`config.mk`:
```
export PLATFORM = ihp-sg13g2
export DESIGN_NAME = btn_scan_sword
export DESIGN_NICKNAME = d
export VERILOG_FILES = /design/src/rtl/btn_scan_sword.sv
export SDC_FILE = /design/constraint.sdc
export NUM_CORES = 1
export LEC_CHECK = 0
export BUFFER_PORTS_ARGS = -buffer_cell sg13g2_buf_2
export CORE_ASPECT_RATIO = 1.75
export CORE_MARGIN = 30
export CORE_UTILIZATION = 30
export DETAILED_ROUTE_END_ITERATION = 10
export PLACE_DENSITY = 0.49
export SYNTH_ARGS = -nofsm -noshare
export SYNTH_HDL_FRONTEND = slang
export SYNTH_SLANG_ARGS = --single-unit
```
`constraint.sdc`:
```
create_clock -name clk -period 3.9 [get_ports clk]
set_input_delay 0.78 -clock clk [delete_from_list [all_inputs] [get_ports clk]]
set_output_delay 0.78 -clock clk [all_outputs]
set_load 0.01 [all_outputs]
```
`src/rtl/btn_scan_sword.sv`:
```
// rtl/btn_scan_sword.sv - 5x4 key matrix scanner with per-key debounce and 4-entry press-event FIFO
module btn_scan_sword #(
  parameter int CLK_FREQ         = 10,
  parameter int SCAN_INTERVAL_US = 1000,
  parameter int DEBOUNCE_SCANS   = 4
) (
  input  logic        clk,
  input  logic        rst,
  output logic [4:0]  btn_x,
  input  logic [3:0]  btn_y,
  output logic [19:0] keys,
  output logic        key_valid,
  output logic [4:0]  key_code,
  input  logic        key_ack,
  output logic        overflow
);

  // Dwell length in cycles; the counter only has to reach DWELL-1.
  localparam int DWELL = CLK_FREQ * SCAN_INTERVAL_US;
  localparam int DW_W  = $clog2(DWELL);
  localparam logic [DW_W-1:0] DWELL_LAST = DW_W'(DWELL - 1);
  localparam logic [DW_W-1:0] DW_ONE     = DW_W'(1);
  localparam logic [3:0]      DEB_N      = 4'(DEBOUNCE_SCANS);

  typedef enum logic {
    ST_DWELL  = 1'b0,
    ST_UPDATE = 1'b1
  } state_t;

  // Synchronizer holds the inverted row sense, so 1 = pressed and reset (0) = released.
  logic [3:0]       y_meta_q, y_meta_d;
  logic [3:0]       y_sync_q, y_sync_d;

  // Scan state.
  state_t           state_q, state_d;
  logic [DW_W-1:0]  dwell_q, dwell_d;
  logic [2:0]       col_q, col_d;
  logic [1:0]       row_q, row_d;
  logic [3:0]       row_sample_q, row_sample_d;
  logic [4:0]       btn_x_q, btn_x_d;

  // Debounce state.
  logic [19:0]      keys_q, keys_d;
  logic [19:0][2:0] cnt_q, cnt_d;

  // Event FIFO.
  logic [3:0][4:0]  mem_q, mem_d;
  logic [1:0]       wr_q, wr_d;
  logic [1:0]       rd_q, rd_d;
  logic [2:0]       count_q, count_d;
  logic [4:0]       key_code_q, key_code_d;

  // Scan-to-FIFO handshake and helpers.
  logic             push_req;
  logic [4:0]       push_code;
  logic [4:0]       key_idx;
  logic             sample;
  logic [3:0]       cnt_inc;
  logic             pop;
  logic             full;
  logic             do_push;

  // Two-flop synchronizer for the asynchronous row inputs.
  always_comb begin
    y_meta_d = ~btn_y;
    y_sync_d = y_meta_q;
  end

  // Scan FSM: dwell on a column, then debounce its four keys one row per cycle.
  always_comb begin
    state_d      = state_q;
    dwell_d      = dwell_q;
    col_d        = col_q;
    row_d        = row_q;
    row_sample_d = row_sample_q;
    btn_x_d      = btn_x_q;
    keys_d       = keys_q;
    cnt_d        = cnt_q;
    push_req     = 1'b0;
    push_code    = 5'd0;
    // col*4+row is simply the concatenation of column and row.
    key_idx      = {col_q, row_q};
    sample       = row_sample_q[row_q];
    cnt_inc      = {1'b0, cnt_q[key_idx]} + 4'd1;

    case (state_q)
      ST_DWELL: begin
        if (dwell_q == DWELL_LAST) begin
          row_sample_d = y_sync_q;
          row_d        = 2'd0;
          state_d      = ST_UPDATE;
        end else begin
          dwell_d = dwell_q + DW_ONE;
        end
      end

      ST_UPDATE: begin
        if (sample == keys_q[key_idx]) begin
          cnt_d[key_idx] = 3'd0;
        end else if (cnt_inc < DEB_N) begin
          cnt_d[key_idx] = cnt_inc[2:0];
        end else begin
          keys_d[key_idx] = sample;
          cnt_d[key_idx]  = 3'd0;
          // Only presses are reported; releases just clear the key bit.
          if (sample) begin
            push_req  = 1'b1;
            push_code = key_idx;
          end
        end

        if (row_q == 2'd3) begin
          col_d   = (col_q == 3'd4) ? 3'd0 : col_q + 3'd1;
          btn_x_d = ~(5'b00001 << col_d);
          dwell_d = '0;
          row_d   = 2'd0;
          state_d = ST_DWELL;
        end else begin
          row_d = row_q + 2'd1;
        end
      end

      default: begin
        state_d = ST_DWELL;
      end
    endcase
  end

  // Event FIFO: one push (from the scanner) and one pop (key_ack) per cycle.
  always_comb begin
    mem_d    = mem_q;
    wr_d     = wr_q;
    rd_d     = rd_q;
    count_d  = count_q;
    pop      = key_ack && (count_q != 3'd0);
    full     = (count_q == 3'd4);
    // When full, a same-cycle pop frees the slot the push reuses.
    do_push  = push_req && (!full || pop);
    overflow = push_req && full && !pop;

    if (do_push) begin
      mem_d[wr_q] = push_code;
      wr_d        = wr_q + 2'd1;
    end
    if (pop) begin
      rd_d = rd_q + 2'd1;
    end

    case ({do_push, pop})
      2'b10:   count_d = count_q + 3'd1;
      2'b01:   count_d = count_q - 3'd1;
      default: count_d = count_q;
    endcase

    key_code_d = (count_d != 3'd0) ? mem_d[rd_d] : 5'd0;
  end

  // State registers; reset aborts any scan in progress and restarts at column 0.
  always_ff @(posedge clk or posedge rst) begin
    if (rst) begin
      y_meta_q     <= 4'd0;
      y_sync_q     <= 4'd0;
      state_q      <= ST_DWELL;
      dwell_q      <= '0;
      col_q        <= 3'd0;
      row_q        <= 2'd0;
      row_sample_q <= 4'd0;
      btn_x_q      <= 5'b11110;
      keys_q       <= 20'd0;
      cnt_q        <= '0;
      mem_q        <= '0;
      wr_q         <= 2'd0;
      rd_q         <= 2'd0;
      count_q      <= 3'd0;
      key_code_q   <= 5'd0;
    end else begin
      y_meta_q     <= y_meta_d;
      y_sync_q     <= y_sync_d;
      state_q      <= state_d;
      dwell_q      <= dwell_d;
      col_q        <= col_d;
      row_q        <= row_d;
      row_sample_q <= row_sample_d;
      btn_x_q      <= btn_x_d;
      keys_q       <= keys_d;
      cnt_q        <= cnt_d;
      mem_q        <= mem_d;
      wr_q         <= wr_d;
      rd_q         <= rd_d;
      count_q      <= count_d;
      key_code_q   <= key_code_d;
    end
  end

  assign btn_x     = btn_x_q;
  assign keys      = keys_q;
  assign key_valid = (count_q != 3'd0);
  assign key_code  = key_code_q;

endmodule

```
[After elaboration in Yosys (flattened, before gate mapping)]
Index checks and enable logic that the tools add are counted.
Word-level totals
  memory bits (read-only): 0
  output and inout bits: 32
  bits in writable memories: 0
  logic and storage cells: 126
  flip-flop bits (word level): 149
  memories: 0
  bits in latches: 0
Cells by class
  bitwise gates (word level): 7
  $add $sub $neg: 8
  reduce and logical (&&, ||, !) cells: 15
  order comparisons: 7
  shift operators: 1
  $mul: 0
  divide/modulo/power cells: 0
  eq/ne operators: 10
  multiplexer cells: 41
Operator list (number)
  $mux 60: 2
  $and 60x60->60: 1
  $bwmux 60: 1
  $not 60->60: 1
  $bwmux 20: 2
  $mux 5: 7
  $mux 14: 2
  $pmux 14 s2: 1
  $mux 20: 1
  $bmux 3 s5: 1
  $demux 3 s5: 1
  $add 14x1->14 const B: 1
  $eq 14x14->1 const B: 1
  $bmux 5 s2: 1
  $demux 5 s2: 1
  $lt 2x3->1 const B: 3
  $mux 1: 9
  $mux 3: 3
  $add 2x1->2 const B: 3
  $add 3x1->3 const B: 2
  $eq 3x3->1 const B: 2
  $logic_and 1x1->1: 6
  $lt 5x6->1 const B: 1
  $mux 2: 3
  25 further kinds: 33

[Logic depth before layout (Yosys ltp)]
Gate-level depths: netlist of run 1.
  word-level depth: 12
  mapped depth: 13
  depth with buffers taken out: 9

[Least setup slack after synthesis of run 1]
No wires, ideal clock.
  path kind: reg-to-output
  start: register row_q[1]
  end: output port overflow
  slack: 1.880 ns
  data arrival time: 1.240 ns
  stages on the path, launching flop included: 10
  path buffers: 3
  required time: 3.120 ns
  cell sequence: dfrbpq_1 -> buf_16 -> buf_16 -> mux2_1 -> mux4_1 -> nand2_1 -> nand4_1 -> o21ai_1 -> buf_8 -> nor2_1
Between the ends
  word-level cells in the longest chain between the ends: 9
  elaborated cells on any way between the ends: 15
  those cells by class: add/sub: 1; order compare: 1; eq/ne: 1; mux: 10; reduce/logical: 2
Ends and longest elaborated chain
  from (decl): line 38  | logic [1:0] row_q, row_d;
  from (signal assigned): line 182  | row_q <= row_d;
  $bmux 3 s5: line 84  | cnt_inc = {1'b0, cnt_q[key_idx]} + 4'd1;
  $mux 3 (not written as such): line 84
  $add 3x1->4: line 84
  $lt 4x3->1: line 100  | end else if (cnt_inc < DEB_N) begin
  $mux 1: line 100
  $mux 1 *: line 98  | if (sample == keys_q[key_idx]) begin
  $mux 1 *: line 86  | case (state_q)
  $logic_and 1x1->1 * (2 in series): line 139  | overflow = push_req && full && !pop;
  to (decl): line 15  | output logic overflow
Every way passes the cells marked *; elsewhere a longest branch is shown, timed or not. The select of a mux whose other input is x is not followed.

[Worst setup path after layout of run 1]
  start: register row_q[0]
  end: output port overflow
The elaborated chain is that of the path after synthesis.

==> flow_summary.yaml, run 1 <==
timing:
  worst_pin_slew_ps: 554
  rsz0062_at_grt: "no"
  fin_crit_ps: 3010
  finalCritPeriodShare_pct: 77.2
  final_max_slew_viol_count: 0
  setup_violations: 0
  slew_headroom_pct: 77.9
  fmax_ghz: 0.332
  drv_fanout: 1
  tns_ps: 0
  finalHoldViolations: 0
  fin_skew_ps: 9.82
clocking:
  cts_tree: "done"
  cts.sinks: 149
  postCtsSetupBuffers: 0
  ctsHoldBuffers: 0
  cts_buffer_depth: 3
  cts-htree-levels: 5
  insertion_delay_ps: 370
  cts_made_buffers: 49
  clkTransAtPathRegs_ps: 30
  cts_resized: 0
  cts-root-buf: "buf_8"
die:
  die_h_microns: 338
  die_w_microns: 219
  die-area_sq_um: 73900
  initial_core_util_pct: 30.3
  io_pins: 39
  nWellTaps: 0
  rows: 73
  core_sq_um: 43700
worst_setup_path:
  slowest_delay_ps: 360
  worst-path-buf-inv: 2
  cp.arrival_ps: 2230
  critPathTopFamily: "buffers and inverters"
  crit_path_end_kind: "output pin"
  cp_max_fo: 8
  worstPathRequired_ps: 3120
  critical-path-slowest-cell: "mux4_1"
  path_class: "register to output pin"
  worstSetupStartpointType: "register"
  crit_chain: "buf_1 -> mux4_1 -> a21oi_1 -> nand2b_1 -> nand4_1 -> o21ai_1 -> nor2_1 -> buf_2"
  r2r_slack_ps: 1190
layout:
  fin_nets: 749
  layout-drive-gt1-share_pct: 12.9
  stdcell_count: 751
  num_antenna_cells: 0
  fin_util_pct: 34.2
  area_delta_synth_final_pct: 13.0
route:
  drc_errors: 0
  avgViaCountPerCell: 6.91
  postRouteWirelength_microns: 25700
  wl_per_cell_microns: 34.3
  vias: 5186
  first_pass_iters: 4
  drtAntennaViolNets: 0
  initialDrtViolationCount: 430
status:
  violations: "fanout limit"
  status: "complete, but fails checks"
synth:
  synth_simple_gate_area_share_pct: 14.6
  synth_area_leaders: "dfrbpq_1, mux2_1, mux4_1"
  yosysTopAreaCell: "dfrbpq_1"
  ys_seq_elements: 149
  synth_ff_type: "dfrbpq_1"
  synth_nets: 653
  synth_xor_xnor_area_share_pct: 2.08
  synth_cells: 646
  ys_types: 36
  synth-seq-area-share_pct: 55.1
  synth_area_sq_um: 13200
  syn-mean-instance-area_sq_um: 20.5
  synthMuxAreaShare_pct: 16.0
  synth_compound_area_share_pct: 6.37
  yosysWarnings: 1
  netlist.area_leader.share_pct: 55.1
  synth_comb_area_leader: "multiplexers"
power_and_ir_drop:
  vdd_drop_max_mv: 2.55
  finalPower_mw: 4.04
  p_leak_nw: 1890
  power_density_nw_per_um2: 270
placed_design:
  gp_congestion: 0.484
  dp_cells: 691
  io_buffer_count: 38
  hpwl_microns: 19700
global_routing:
  grt-ovfl-total: 0
  grt_pass1_vias: 5396
  grt_pass1_wl_microns: 39100
  grt.total_usage_pct: 4.69
  grt_antenna_before_repair: 0
  grt_max_degree: 17
hold_path:
  min_path_type: "register to register"
run:
  cap_violations: 0
## logic make-up (layout without fill, tap and decap cells)
logic type | after synthesis | after routing
xor+xnor | 19 | 19
flops | 149 | 149
buf+inv | 80 | 185
compound gates | 88 | 88
mux | 100 | 100
simple gates | 210 | 210
## synth_stat cells (15+ instances only)
master,instances
nand2_1,29
and2_1,15
nor2_1,46
mux2_1,85
o21ai_1,63
nor2b_1,23
nand3_1,20
buf_1,26
mux4_1,15
inv_1,27
dfrbpq_1,149
buf_2,15
## per-layer routing
layer   global-route usage (%)  vias up  wire length (microns)
Metal1                       -     2577                      -
Metal2                    13.4     2494                  15400
Metal3                    6.10      113                   9540
Metal4                   0.184        2                    773
Metal5                       0        -                     14
## sequential cells by signal, summed over array words and instances (netlist names)
name	flops
cnt_q	60
keys	20
mem_q	20
dwell_q	14
btn_x	5
key_code	5
row_sample_q	4
y_meta_q	4
y_sync_q	4
col_q	3
count_q	3
rd_q	2
row_q	2
wr_q	2
state_q	1
## per-stage QoR
step	setup slack, ps	hold WS, ps	area, sq um
floorplan	373	184	13200
global placement	1210	185	13400
detailed placement	1180	184	13400
CTS	845	190	15000
global route	683	194	15000
finish	887	191	15000
## cells in the final DEF (no fill, tap or decap), types with 10 or more instances in the layout
cell type  count
mux2_1        85
buf_8         33
buf_16        16
nor2b_1       23
a21oi_1       11
buf_1         60
or3_1         10
and2_1        15
nand2_1       29
dfrbpq_1     149
o21ai_1       63
buf_2         38
nor2_1        46
mux4_1        15
nand2b_1      13
inv_1         38
nand4_1       14
xnor2_1       11
nor3_1        12
nand3_1       20
## final timing paths
check	from	to	cells past startpoint
min in group asynchronous	rst	y_meta_q[2]	3
max reg2reg	row_q[0]	key_code[4]	10
max	row_q[0]	overflow	8
min reg2reg	y_meta_q[3]	y_sync_q[3]	0
max in group asynchronous	rst	keys[18]	6
min	y_meta_q[3]	y_sync_q[3]	0
## layout make-up
type / instances / area (sq um)
clock buffer: 49 / 1500
clock inverter: 11 / 59.9
fill: 2759 / 28700
inverter: 27 / 147
multi-input combinational: 417 / 5170
sequential: 149 / 7300
timing repair buffer: 98 / 780
## power breakdown
part | internal, mW | switching, mW | total (mW)
sequential | 2.10 | 0.00780 | 2.10
clock | 1.22 | 0.540 | 1.76
combinational | 0.0649 | 0.111 | 0.176
No activity file was read; power rests on OpenSTA's default activity.
==> inputs of run 2 (changes only) <==
clock period = 3 ns   (was 3.9 ns; I/O delays follow)
==> flow_summary.yaml, run 2 (synthesis gave the netlist of run 1 again) <==
die:
  initial_core_util_pct: 30.3
  nWellTaps: 0
  die_h_microns: 338
  rows: 73
  die_w_microns: 219
  die-area_sq_um: 73900
  core_sq_um: 43700
  io_pins: 39
global_routing:
  grt_pass1_wl_microns: 39500
  grt_antenna_before_repair: 0
  grt.total_usage_pct: 4.78
  grt_pass1_vias: 5340
  grt_max_degree: 17
  grt-ovfl-total: 0
worst_setup_path:
  path_class: "register to output pin"
  cp_max_fo: 8
  cp.arrival_ps: 2140
  worstSetupStartpointType: "register"
  worstPathRequired_ps: 2400
  crit_path_end_kind: "output pin"
clocking:
  cts-root-buf: "buf_8"
  insertion_delay_ps: 370
  postCtsSetupBuffers: 0
  cts_tree: "done"
  cts_resized: 0
  cts_buffer_depth: 3
  ctsHoldBuffers: 0
  clkTransAtPathRegs_ps: 20
  cts-htree-levels: 5
  cts_made_buffers: 49
  cts.sinks: 149
route:
  dr_wl_metal3_microns: 9370
  initialDrtViolationCount: 387
  dr_wl_metal4_microns: 1090
  drtAntennaViolNets: 0
  vias: 5223
  first_pass_iters: 4
  wl_per_cell_microns: 34.8
  metal2_length_microns: 15600
  drc_errors: 0
  avgViaCountPerCell: 6.95
  postRouteWirelength_microns: 26200
timing:
  tns_ps: 0
  worst_pin_slew_ps: 454
  finalCritPeriodShare_pct: 91.3
  fmax_ghz: 0.365
  fin_skew_ps: 9.43
  final_max_slew_viol_count: 0
  finalHoldViolations: 0
  fin_crit_ps: 2740
  setup_violations: 0
  slew_headroom_pct: 81.9
  rsz0062_at_grt: "no"
  drv_fanout: 1
hold_path:
  min_path_type: "register to register"
placed_design:
  dp_cells: 691
  io_buffer_count: 38
  hpwl_microns: 20000
  gp_congestion: 0.486
layout:
  largest_register_ffs: 60
  mostFrequentLayoutCell: "dfrbpq_1"
  area_delta_synth_final_pct: 13.2
  final_cell_mix: "dfrbpq_1, mux2_1, o21ai_1"
  fin_util_pct: 34.3
  layout-drive-gt1-share_pct: 13.4
  fillers: 2772
  regMostFlops: "cnt_q"
  num_antenna_cells: 0
  stdcell_count: 751
  fin_nets: 749
run:
  cap_violations: 0
power_and_ir_drop:
  p_leak_nw: 1880
  power_density_nw_per_um2: 351
  vdd_drop_max_mv: 2.90
status:
  violations: "fanout limit"
  status: "complete, but fails checks"
==> run 2: changes by cell type in the layout (fill, tap and decap cells not counted) <==
cell   previous run  this run
inv_2             0         1
inv_1            38        37
buf_8            33        35
buf_1            60        57
buf_2            38        39
==> run 2: worst paths after layout <==
path | from | endpoint | slack [ps] | depth (start not counted)
max | row_q[1] | overflow | 260 | 10
min | y_meta_q[3] | y_sync_q[3] | 190 | 0
max reg2reg | row_q[1] | key_code[3] | 510 | 13
min reg2reg | y_meta_q[3] | y_sync_q[3] | 190 | 0
max in group asynchronous | rst | key_code[1] | 1750 | 5
min in group asynchronous | rst | cnt_q[17] | 740 | 3
==> run 2: layout make-up <==
cell class	instances	area [sq um]	area share, %
Clock inverter	11	59.9	0.399
Sequential cell	149	7300	48.7
Clock buffer	49	1500	10.0
Inverter	27	149	0.992
Multi-Input combinational cell	417	5170	34.5
Timing Repair Buffer	98	815	5.43
==> run 2: per-layer routing <==
metal	GRT usage, %	share of wire [%]
Metal2	14.0	60
Metal3	6.00	36
Metal4	0.0535	4.1
Metal5	0	0.17
==> run 2: power breakdown <==
part / internal, mW / switching [mW]
combinational: 0.0845 / 0.149
clock: 1.59 / 0.709
sequential: 2.72 / 0.0109
total: 4.40 / 0.868
==> run 2: stage by stage <==
step / hold slack, ps / total power [mW] / instance area, sq um / setup WS (ps)
final: 190 / 5.27 / 15000 / 260
after global routing: 196 / 5.42 / 15000 / 66.5
after CTS: 188 / 5.30 / 15000 / 211
after detailed placement: 184 / 2.99 / 13400 / 514
after global placement: 186 / 2.99 / 13400 / 575
after floorplan: 184 / 2.94 / 13200 / 896
==> run 2: critical path, cell delays in order, from the launching register on <==
cell      delay [ps]
dfrbpq_1         290
buf_8            150
buf_1            130
buf_8            120
mux2_1           180
mux4_1           200
o21ai_1          160
nor3_2            90
o21ai_1          230
nor2_1           110
buf_2            100
==> inputs of run 3 (changes only) <==
BUFFER_PORTS_ARGS = default   (was -buffer_cell sg13g2_buf_2)
CAP_MARGIN = 20   (was default)
DONT_BUFFER_PORTS = 1   (was default)
PLACE_DENSITY = 0.48   (was 0.49)
==> flow_summary.yaml, run 3 (synthesis gave the netlist of run 1 again) <==
clocking:
  cts_made_buffers: 49
  cts.sinks: 149
  cts_resized: 0
  cts_tree: "done"
  cts_buffer_depth: 3
  ctsHoldBuffers: 0
  insertion_delay_ps: 380
  cts-root-buf: "buf_8"
  clkTransAtPathRegs_ps: 30
  postCtsSetupBuffers: 0
  cts-htree-levels: 5
global_routing:
  grt_antenna_before_repair: 0
  grt_pass1_wl_microns: 39700
  use_metal2_pct: 13.4
  use_metal4_pct: 0.351
  grt.total_usage_pct: 4.84
  grt_max_degree: 17
  grt_use_metal3_pct: 6.49
  top_usage_layer: "Metal2"
  grt-ovfl-total: 0
  grt_pass1_vias: 5279
timing:
  setup_violations: 0
  final_max_slew_viol_count: 0
  fin_crit_ps: 2670
  finalHoldViolations: 0
  worst_pin_slew_ps: 501
  rsz0062_at_grt: "no"
  fmax_ghz: 0.374
  finalCritPeriodShare_pct: 89.0
  drv_fanout: 1
  tns_ps: 0
  fin_skew_ps: 15.1
  slew_headroom_pct: 80.0
worst_setup_path:
  r2r_slack_ps: 410
  path_class: "register to output pin"
  cp_max_fo: 6
  worstPathRequired_ps: 2400
  cp.arrival_ps: 2070
  worstSetupStartpointType: "register"
  crit_path_end_kind: "output pin"
die:
  die_w_microns: 219
  nWellTaps: 0
  die_h_microns: 338
  initial_core_util_pct: 30.3
  rows: 73
  core_sq_um: 43700
  io_pins: 39
  die-area_sq_um: 73900
route:
  drtAntennaViolNets: 0
  vias: 5057
  wl_per_cell_microns: 36.6
  avgViaCountPerCell: 7.02
  drc_errors: 0
  initialDrtViolationCount: 269
  dr_wl_metal4_microns: 793
  metal2_length_microns: 15600
  first_pass_iters: 4
  postRouteWirelength_microns: 26300
  dr_wl_metal3_microns: 9860
status:
  status: "complete, but fails checks"
  violations: "fanout limit"
placed_design:
  gp_congestion: 0.492
  dp_cells: 660
  io_buffer_count: 0
  hpwl_microns: 20400
layout:
  mostFrequentLayoutCell: "dfrbpq_1"
  largest_register_ffs: 60
  num_antenna_cells: 0
  area_delta_synth_final_pct: 10.9
  final_cell_mix: "dfrbpq_1, mux2_1, o21ai_1"
  fin_nets: 718
  layout-drive-gt1-share_pct: 9.17
  regMostFlops: "cnt_q"
  stdcell_count: 720
  fin_util_pct: 33.6
power_and_ir_drop:
  vdd_drop_max_mv: 4.23
  power_density_nw_per_um2: 358
  p_leak_nw: 1900
hold_path:
  min_path_type: "register to register"
run:
  cap_violations: 0
run 3: area by class of cell:
| type | count | area, sq um |
|---|---|---|
| clock buffer | 49 | 1500 |
| inverter | 27 | 149 |
| multi-input combinational | 417 | 5170 |
| sequential | 149 | 7300 |
| clock inverter | 11 | 59.9 |
| fill | 2772 | 29000 |
| timing repair buffer | 67 | 503 |
run 3: metal layers:
metal	share of wire [%]	vias up
Metal4	3.0	2
Metal1	-	2527
Metal5	0.19	-
Metal3	37	87
Metal2	59	2441
run 3: path summary, 6_finish.rpt:
kind                            depth (start not counted)   startpoint     endpoint
worst min-delay path                                    0  y_meta_q[1]  y_sync_q[1]
worst max-delay path                                    7     row_q[0]     overflow
min in group asynchronous                               2          rst   dwell_q[6]
max in group asynchronous                               5          rst  key_code[2]
worst max register to register                         10     row_q[0]  key_code[0]
worst min register to register                          0  y_meta_q[1]  y_sync_q[1]
run 3: worst max-delay path, stage by stage, from the launching register on:
cell and delay, ps:
dfrbpq_1 310, buf_1 280, mux4_1 300, nand3_1 60
nand4_1 250, nor3_2 150, o21ai_1 180, nor2_1 180
run 3: stage by stage:
step	setup WS, ps	hold slack [ps]	area [sq um]	power, mW
CTS	272	190	14700	5.29
detailed placement	428	184	13100	2.98
global route	161	193	14700	5.40
global placement	464	185	13100	2.98
floorplan	896	184	13200	2.94
finish	329	191	14700	5.26
run 3: report_power, final:
part | internal, mW | total [mW] | switching, mW
clock | 1.59 | 2.30 | 0.705
sequential | 2.72 | 2.74 | 0.0151
combinational | 0.0759 | 0.222 | 0.146
